File: config.mk
export PLATFORM = ihp-sg13g2
export DESIGN_NAME = jk_bank_arbiter
export DESIGN_NICKNAME = d
export VERILOG_FILES = /design/src/rtl/jk_bank_arbiter.sv
export SDC_FILE = /design/constraint.sdc
export NUM_CORES = 1
export LEC_CHECK = 0
export BUFFER_PORTS_ARGS = -buffer_cell sg13g2_buf_2
export CORE_MARGIN = 24
export CORE_UTILIZATION = 52
export DETAILED_ROUTE_END_ITERATION = 6
export GPL_ROUTABILITY_DRIVEN = 0
export GPL_TIMING_DRIVEN = 1
export PLACE_DENSITY = 0.8
export SYNTH_ARGS = -nofsm -noshare
export SYNTH_HDL_FRONTEND = slang
export SYNTH_SLANG_ARGS = --single-unit
File: constraint.sdc
create_clock -name clk -period 1.4 [get_ports clk]
set_clock_uncertainty 0.2 [all_clocks]
set_input_delay 0.07 -clock clk [delete_from_list [all_inputs] [get_ports clk]]
set_output_delay 0.07 -clock clk [all_outputs]
set_load 0.005 [all_outputs]
File: src/rtl/jk_bank_arbiter.sv
// Bank of WIDTH JK cells shared between two requesters with round-robin
// arbitration. Commands are latched at grant, applied, then acknowledged.
//
// state | meaning
// IDLE  | no owner; sample requests and grant the winner
// APPLY | winner owns bank; latched JK command is written into q at edge
// ACK   | updated q visible; winner's ack pulses for this single cycle
module jk_bank_arbiter #(
  parameter int WIDTH = 4,
  parameter int CNT_W = 8
) (
  input  logic             clk,
  input  logic             rst,
  input  logic             req0,
  input  logic [1:0]       jk0,
  input  logic [WIDTH-1:0] mask0,
  input  logic             req1,
  input  logic [1:0]       jk1,
  input  logic [WIDTH-1:0] mask1,
  output logic             gnt0,
  output logic             gnt1,
  output logic             ack0,
  output logic             ack1,
  output logic [WIDTH-1:0] q,
  output logic [WIDTH-1:0] qb,
  output logic             busy,
  output logic [CNT_W-1:0] ops_cnt
);

  typedef enum logic [1:0] {IDLE, APPLY, ACK} state_t;

  state_t           state;
  logic [1:0]       cmd_jk;
  logic [WIDTH-1:0] cmd_mask;
  logic             win;
  logic             rr;
  logic             pick1;
  logic [WIDTH-1:0] q_next;

  // rr=0 prefers requester 0; a lone request always wins
  assign pick1 = req1 & (~req0 | rr);
  assign qb    = ~q;

  always_comb begin
    q_next = q;
    for (int i = 0; i < WIDTH; i++) begin
      if (cmd_mask[i]) begin
        case (cmd_jk)
          2'b01:   q_next[i] = 1'b0;
          2'b10:   q_next[i] = 1'b1;
          2'b11:   q_next[i] = ~q[i];
          default: q_next[i] = q[i];
        endcase
      end
    end
  end

  always_ff @(posedge clk) begin
    if (rst) begin
      state    <= IDLE;
      q        <= '0;
      gnt0     <= 1'b0;
      gnt1     <= 1'b0;
      ack0     <= 1'b0;
      ack1     <= 1'b0;
      busy     <= 1'b0;
      ops_cnt  <= '0;
      rr       <= 1'b0;
      win      <= 1'b0;
      cmd_jk   <= 2'b00;
      cmd_mask <= '0;
    end else begin
      case (state)
        IDLE: begin
          if (req0 | req1) begin
            win      <= pick1;
            cmd_jk   <= pick1 ? jk1 : jk0;
            cmd_mask <= pick1 ? mask1 : mask0;
            gnt0     <= ~pick1;
            gnt1     <= pick1;
            busy     <= 1'b1;
            state    <= APPLY;
          end
        end
        APPLY: begin
          q     <= q_next;
          ack0  <= ~win;
          ack1  <= win;
          state <= ACK;
        end
        ACK: begin
          gnt0    <= 1'b0;
          gnt1    <= 1'b0;
          ack0    <= 1'b0;
          ack1    <= 1'b0;
          busy    <= 1'b0;
          ops_cnt <= ops_cnt + CNT_W'(1);
          rr      <= ~win;
          state   <= IDLE;
        end
        default: state <= IDLE;
      endcase
    end
  end

endmodule
==> results of run 1 <==
[layout by cell type (no fill, tap or decap), types with 6 or more instances in the layout]
master / synthesis / layout
buf_2: 3 / 41
nor2_1: 14 / 14
tiehi: 1 / 27
inv_1: 5 / 6
dlygate4sd3_1: 0 / 15
buf_1: 1 / 6
a22oi_1: 7 / 7
a21oi_1: 15 / 15
nand3_1: 6 / 6
dfrbpq_1: 27 / 27
nand2_1: 13 / 13
xor2_1: 7 / 7
[worst reg2reg max path, stage delays in order, from the launching register on]
cell and delay (ns):
dfrbpq_1 0.27, nor2_2 0.13, and3_1 0.26, nand2_1 0.12, a21oi_1 0.10
[state kept, by name, indices dropped and copies added, names as in the netlist, 2 cells and up]
name      count
state         2
cmd_jk        2
ops_cnt       8
cmd_mask      4
q             4
[where the power goes]
group          internal (W)  switching (W)
Sequential          0.00108      0.0000202
Clock             0.0000741       0.000150
Combinational     0.0000712      0.0000675
[synthesized netlist by cell type]
library cell and number:
buf_8 2, and3_1 5, buf_1 1, nand4_1 2
a21o_1 1, nor2b_2 1, xor2_1 7, nor3_1 4
mux2_1 1, and2_1 4, nand3_1 6, a22oi_1 7
dfrbpq_1 27, and4_1 1, nand2b_1 3, inv_1 5
or2_1 1, o21ai_1 3, xnor2_1 1, nor2_2 1
nor2b_1 3, nand2_1 13, tiehi 1, nor2_1 14
a21oi_1 15, buf_2 3, buf_4 2
[per-layer routing]
| layer | up-vias | wire, um |
|---|---|---|
| Metal1 | 607 | - |
| Metal2 | 505 | 2930 |
| Metal3 | 14 | 1880 |
| Metal4 | 0 | 107 |
| Metal5 | - | 0 |
[final timing paths]
kind	startpoint	endpoint
hold / removal	busy	busy
setup reg to reg	state[0]	cmd_mask[2]
setup / recovery	state[0]	cmd_mask[2]
hold reg to reg	busy	busy
[layout make-up]
class | instances | share of cell area [%]
tie cells | 27 | 6.30
inverters | 5 | 0.876
clock buffers | 5 | 1.46
multi-input cells | 93 | 28.8
flip-flops and latches | 27 | 42.6
clock inverters | 1 | 0.175
repair buffers | 57 | 19.8
[per-stage QoR]
step / hold WS (ns) / setup WS (ns) / instance area [um^2] / total power (W)
floorplan: -0.0281 / 0.332 / 2550 / 0.00119
global placement: 0.0447 / 0.309 / 2810 / 0.00122
detailed placement: 0.0483 / 0.260 / 2810 / 0.00123
CTS: 0.0995 / 0.236 / 3110 / 0.00146
global route: 0.116 / 0.0796 / 3110 / 0.00151
finish: 0.0996 / 0.196 / 3110 / 0.00146
[kinds of logic after synthesis]
kind of cell / share of synthesized area [%]
AND/OR/NAND/NOR: 21.6
XOR/XNOR: 4.91
other: 0.307
buffers and inverters: 5.83
multiplexers: 0.768
AO/OA/AOI/OAI: 10.7
flip-flops: 56.0
==> out/results.txt, run 1 <==
Critical Path RT - 1.28 ns
R2R setup slack - 0.20 ns
Min cycle time layout - 1.20 ns
Largest net degree at the start of global routing - 9
Worst Tran Pin Value - 0.189 ns
Synth area leaders - dfrbpq_1 56%, a21oi_1 5.8%, nor2_1 4.3%
Skew-Pair Late Insertion Delay - 0.20 ns
Clk buf depth - 2
Syn avg cell area - 17.6 um^2
Global route overflow - 0
Slew Limit Headroom - 92.4%
Status - finished clean
Final Cycle Share - 86.0%
Worst vdd ir - 5660 uV
Most Crowded Layer GR - Metal2
Max-fanout violation count - 0
Io pins - 37
Layout cell share with drive strength beyond 1 - 20.0%
Crit path max-delay family - simple AND/OR/NAND/NOR gates
Leakage - 92.1 nW
Final ANT Viol Nets - 0
Final hold violations - 0
H-tree depth - 2
CP Class - reg2reg
Pre-antenna DRT Iters - 4
Setup crit start kind - flip-flop
Slowest stage delay, CP - 0.27 ns
Hold path cells - 2
Worst Reg2Reg Path Length in Cells - 4
Post-layout util - 72.0%
Final setup viols - 0
Finished Layout Cells - 215
Final Net Count - 232
Yosys reg bits - 27
Die area - 13300 um^2
Post-Syn Instances - 134
Drt total wl - 4920 um
Antenna cell count - 0
Post-CTS Setup Inserts - 0
Rows - 17
Post_cts resized - 0
Hold Path Class - reg2reg
Synth top area share - 56.0%
CTS sink cnt - 27
Hold_buf cts - 15
Post-synthesis sequential area ratio - 56.0%
Number of cells on the critical path - 4
Worst-path maximum fanout - 8
Clk root buf - buf_2
Area of the multi-input gates - 896 um^2
Metal4 Use GR - 0.205%
Post-synth cell types - 27
Initial Util - 54.7%
Die width - 115 um
# port buffers - 36
Fillers - 210
Grt Metal2 use - 14.8%
CP cell instances - nor2_2 > and3_1 > nand2_1 > a21oi_1
Via-to-Cell Ratio - 5.24
Area leader, netlist - dfrbpq_1
Via count - 1126
Fin. max-slew vios - 0
Syn-to-layout area delta - 31.5%
Well tap count - 0
DR DRC count - 0
P per Cell Area - 470 nW/um^2
First-pass GRT wire length - 7770 um
Storage cell area - 1320 um^2
WP data arrival - 1.08 ns
Setup TNS Final - 0 ns
Slowest CP cell - dfrbpq_1
Max-cap viol count - 0
CTS tree - done
Placed Cells - 194
DRT iter0 DRCs - 70
Max Freq - 0.830 GHz
Buf+Inv Stages, Crit Path - 0
Drt wl/cell - 22.9 um
Vias in the first global route - 1154
Cts bufs inserted - 5
Routing usage on Metal3 - 7.02%
GRT Util Overall - 5.26%
Synthesis warning total - 1
Unrepaired setup endpoints after global routing - false
Die H - 115 um
HPWL after detailed placement - 3650 um
Worst-path clk slew - 0.08 ns
Antenna violations before repair - 0
Cell Area, Synth - 2360 um^2
Crit end category - flip-flop
Core ar. - 4320 um^2
Note: power is estimated with default switching activity, not from simulation.
==> inputs of run 2 (changes only) <==
clock period = 1.2 ns   (was 1.4 ns; I/O delays follow)
==> out/results.txt, run 2 (synthesis results as in run 1) <==
Status - finished clean
Largest register FFs - 8 (unchanged)
Final setup viols - 0 (unchanged)
Worst-path maximum fanout - 8 (unchanged)
Core ar. - 4320 um^2 (unchanged)
Tot Pwr - 0.00171 W (+17%)
Worst Tran Pin Value - 0.169 ns (-0.0201 ns)
Fin. max-slew vios - 0 (unchanged)
Hold Path Class - reg2reg
Max Freq - 0.889 GHz (+7.0%)
Final hold violations - 0 (unchanged)
Commonest non-fill, non-tap cell in the layout - buf_2
HPWL after detailed placement - 3470 um (-4.9%)
Cts bufs inserted - 5 (unchanged)
Post-CTS Setup Inserts - 0 (unchanged)
DRT iter0 DRCs - 49 (-30%)
GRT Util Overall - 5.22% (-0.045 points)
DR DRC count - 0 (unchanged)
Vias in the first global route - 1186 (+2.8%)
Syn-to-layout area delta - 31.9%
Pint - 0.00143 W (+17%)
Via count - 1142 (+1.4%)
Sequential share of power - 75.1% (about the same)
Io pins - 37 (unchanged)
Well tap count - 0 (unchanged)
Slew Limit Headroom - 93.3% (+0.80 points)
Final ANT Viol Nets - 0 (unchanged)
Clk buf depth - 2 (unchanged)
Rows - 17 (unchanged)
H-tree depth - 2 (unchanged)
Largest regs - ops_cnt: 8 flops, cmd_mask: 4 flops, q: 4 flops
Comb power frac - 9.6% (about the same)
Via-to-Cell Ratio - 5.31 (+1.4%)
Global route overflow - 0 (unchanged)
Setup crit start kind - flip-flop
Die width - 115 um (unchanged)
Antenna cell count - 0 (unchanged)
Drt total wl - 4810 um (-2.2%)
CTS sink cnt - 27 (unchanged)
CTS tree - done
Die H - 115 um (unchanged)
Min cycle time layout - 1.13 ns (-0.0792 ns)
Final Net Count - 232 (unchanged)
Most frequent cells in the layout - 41 x buf_2, 27 x tiehi, 25 x dfrbpq_1
P per Cell Area - 547 nW/um^2 (+17%)
WP data arrival - 1.01 ns (-0.07 ns)
Largest net degree at the start of global routing - 9 (unchanged)
Worst-path clk slew - 0.08 ns (about the same)
Reg with most FFs - ops_cnt
Skew-Pair Late Insertion Delay - 0.20 ns (about the same)
CP Class - reg2reg
Switching portion of total power - 16.3% (+0.019 points)
Critical Path RT - 1.09 ns (-0.19 ns)
Die area - 13300 um^2 (unchanged)
Max-cap viol count - 0 (unchanged)
Clk root buf - buf_2
Unrepaired setup endpoints after global routing - false
Crit end category - flip-flop
Drt wl/cell - 22.4 um (-2.2%)
Worst vdd ir - 2600 uV (-54%)
Leakage - 94.8 nW (+2.9%)
First-pass GRT wire length - 7830 um (+0.75%)
Setup TNS Final - 0 ns (unchanged)
Switch Pwr - 0.000278 W (+17%)
Pre-antenna DRT Iters - 4 (unchanged)
Layout cell share with drive strength beyond 1 - 21.9% (+1.9 points)
Antenna violations before repair - 0 (unchanged)
# port buffers - 36 (unchanged)
Initial Util - 54.7% (unchanged)
Power share of the clock group - 15.3% (about the same)
Final Cycle Share - 93.8% (+7.7 points)
Max-fanout violation count - 0 (unchanged)
## run 2: cell types whose count changed in the layout (fill, tap and decap cells not counted)
cell / before / now
nand2_2: 0 / 1
dfrbpq_1: 27 / 25
dfrbpq_2: 0 / 2
nand2_1: 13 / 12
nor2b_2: 1 / 2
nor2b_1: 3 / 2
## run 2: final timing paths
kind             from          end  slack (ns)  cells after the start
max          state[0]  cmd_mask[2]        0.07                      4
min              busy         busy        0.10                      2
max reg2reg  state[0]  cmd_mask[2]        0.07                      4
min reg2reg      busy         busy        0.10                      2
## run 2: timing repair
action,in CTS,in global routing
hold endpoints to repair,14,0
hold buffers,15,0
resized for setup,0,4
endpoints found under the setup margin,0,10
## run 2: layout make-up
type	instances	area (um^2)
Clock buffer	5	45.4
Clock inverter	1	5.44
Fill cell	194	1200
Inverter	5	27.2
Multi-Input combinational cell	93	904
Sequential cell	27	1330
Tie cell	27	196
Timing Repair Buffer	57	615
## run 2: through the flow
stage                     util (%)  hold slack, ns  instances  setup WS, ns  instance area (um^2)
after floorplan                  -         -0.0381        160         0.132                  2550
after global placement        65.1          0.0349        194         0.106                  2810
after detailed placement      65.1          0.0380        194        0.0724                  2810
after CTS                     72.0           0.104        215        0.0455                  3110
after global routing          72.2           0.121        215       0.00372                  3120
final                         72.2           0.100        215        0.0749                  3120
## run 2: worst max-delay path: stages, from the launching register on
cell and delay, ns:
dfrbpq_2 0.24, nor2_2 0.11, and3_1 0.25, a22oi_1 0.12
a21oi_1 0.09
## run 2: power groups by stage
stage / sequential [W] / clock (W) / combinational, W
finish: 0.00128 / 0.000261 / 0.000164
global route: 0.00128 / 0.000305 / 0.000186
CTS: 0.00128 / 0.000270 / 0.000156
detailed placement: 0.00130 / 0 / 0.000126
global placement: 0.00130 / 0 / 0.000123
floorplan: 0.00130 / 0 / 0.0000906
## run 2: per-layer routing
layer | global-route usage, % | vias up | wire, um
Metal1 | - | 606 | -
Metal2 | 14.4 | 497 | 2730
Metal3 | 7.31 | 37 | 1870
Metal4 | 0 | 2 | 193
Metal5 | 0 | - | 8
==> inputs of run 3 (changes only) <==
CORE_UTILIZATION = 40   (was 52)
PLACE_DENSITY = not set   (was 0.8)
==> out/results.txt, run 3 (synthesis results as in run 1) <==
Status - finished clean
Final setup viols - 0 (unchanged)
WL Metal4 - 21 um (-89%)
Rows - 19 (+2)
Core ar. - 5520 um^2 (+28%)
Final ANT Viol Nets - 0 (unchanged)
Setup TNS Final - 0 ns (unchanged)
Final Net Count - 232 (unchanged)
Slowest stage delay, CP - 0.24 ns (about the same)
WP data arrival - 1.00 ns (about the same)
GRT Util Overall - 4.20% (-1.0 points)
Setup crit start kind - flip-flop
CP Class - reg2reg
Via-to-Cell Ratio - 4.93 (-7.2%)
CTS sink cnt - 27 (unchanged)
Finished Layout Cells - 215 (unchanged)
Drt wl/cell - 21.3 um (-4.8%)
Largest net degree at the start of global routing - 9 (unchanged)
Final hold violations - 0 (unchanged)
Pre-antenna DRT Iters - 4 (unchanged)
Skew-Pair Late Insertion Delay - 0.20 ns (about the same)
Post-layout util - 57.0% (-15 points)
Metal2 wire length - 2680 um (-1.9%)
Leakage - 163 nW (+72%)
Via count - 1060 (-7.2%)
Hold Path Class - reg2reg
Worst vdd ir - 3950 uV (+52%)
Critical Path RT - 1.07 ns (-0.02 ns)
Layout cell share with drive strength beyond 1 - 21.9% (unchanged)
First-pass GRT wire length - 7030 um (-10%)
Min cycle time layout - 1.13 ns (+0.00477 ns)
Vias in the first global route - 1122 (-5.4%)
Commonest non-fill, non-tap cell in the layout - buf_2
Placed cell area - 2810 um^2 (-0.26%)
Antenna violations before repair - 0 (unchanged)
Well tap count - 0 (unchanged)
Final Cycle Share - 94.2% (+0.40 points)
Slowest CP cell - dfrbpq_1
Fillers - 311 (+60%)
Unrepaired setup endpoints after global routing - false
Drt total wl - 4580 um (-4.8%)
WL Metal3 - 1880 um (about the same)
Most frequent cells in the layout - 36 x buf_2, 27 x tiehi, 26 x dfrbpq_1
HPWL after detailed placement - 3540 um (+2.0%)
Die width - 125 um (+8.2%)
H-tree depth - 2 (unchanged)
Setup ws final - 0.0701 ns (-0.00477 ns)
Global route overflow - 0 (unchanged)
Fin. max-slew vios - 0 (unchanged)
Crit end category - flip-flop
DRT iter0 DRCs - 23 (-53%)
Worst-path maximum fanout - 6 (-2)
# port buffers - 36 (unchanged)
Crit path max-delay family - simple AND/OR/NAND/NOR gates
Die area - 15600 um^2 (+17%)
Die H - 125 um (+8.2%)
Reg with most FFs - ops_cnt
Max-fanout violation count - 0 (unchanged)
Cts bufs inserted - 5 (unchanged)
Placed Cells - 193 (-0.52%)
Setup slack at placement - 0.0436 ns (-0.0288 ns)
Worst-path clk slew - 0.05 ns (-0.03 ns)
Max-cap viol count - 0 (unchanged)
Antenna cell count - 0 (unchanged)
Slew Limit Headroom - 93.3% (about the same)
Max Freq - 0.885 GHz (-0.42%)
Syn-to-layout area delta - 33.1%
Io pins - 37 (unchanged)
Clk buf depth - 2 (unchanged)
Largest regs - ops_cnt: 8 flops, cmd_mask: 4 flops, q: 4 flops
Clk root buf - buf_4
Buf+Inv Stages, Crit Path - 1 (+1)
Initial Util - 42.9% (-12 points)
Largest register FFs - 8 (unchanged)
DR DRC count - 0 (unchanged)
P per Cell Area - 568 nW/um^2 (+3.8%)
Design Area, Final - 3150 um^2 (+0.87%)
CTS tree - done
Worst Tran Pin Value - 0.167 ns (-0.00216 ns)
CP cell instances - nor2b_2 > buf_1 > nand3_1 > xor2_1 > nor2_1
-- run 3: cell count changes in the layout (fill, tap and decap cells not counted) --
cell / previous run / this run
buf_2: 41 / 36
buf_4: 0 / 5
and2_1: 4 / 3
and2_2: 0 / 1
dfrbpq_1: 25 / 26
dfrbpq_2: 2 / 1
-- run 3: worst register-to-register path, stage delays in order, from the launching register on --
cell	delay, ns
dfrbpq_1	0.24
nor2b_2	0.19
buf_1	0.11
nand3_1	0.10
xor2_1	0.12
nor2_1	0.06
-- run 3: per-layer routing --
layer	track usage [%]	vias up	share of wire (%)
Metal3	6.29	6	41
Metal4	0	0	0.46
Metal1	-	606	-
Metal5	0	-	0
Metal2	11.1	448	59
-- run 3: final timing paths --
kind / slack, ns / from / end / depth (start not counted)
setup / recovery: 0.07 / state[1] / ops_cnt[3] / 5
hold / removal: 0.09 / busy / busy / 2
setup reg to reg: 0.07 / state[1] / ops_cnt[3] / 5
hold reg to reg: 0.09 / busy / busy / 2
-- run 3: cell type report --
type                       count  area, um^2  area share, %
sequential                    27        1320           42.1
multi-input combinational     93         905           28.8
timing repair buffer          57         615           19.6
tie                           27         196           6.23
clock buffer                   5        72.6           2.31
inverter                       5        27.2          0.865
clock inverter                 1        5.44          0.173
-- run 3: timing repair --
| action | 4_1_cts | 5_1_grt |
|---|---|---|
| setup buffers | 0 | 1 |
| hold endpoints to repair | 15 | 0 |
| setup endpoints to repair | 0 | 9 |
| hold buffers | 15 | 0 |
| gates resized for setup | 0 | 4 |
-- run 3: stage by stage --
stage          power [W]  hold slack [ns]
6_report         0.00179           0.0881
5_1_grt          0.00185            0.111
4_1_cts          0.00179           0.0923
3_5_place_dp     0.00143           0.0357
3_3_place_gp     0.00143           0.0341
2_1_floorplan    0.00139          -0.0381
-- run 3: where the power goes --
group          internal (W)  switching (W)
clock network      0.000157       0.000180
logic             0.0000847      0.0000765
registers           0.00127      0.0000219
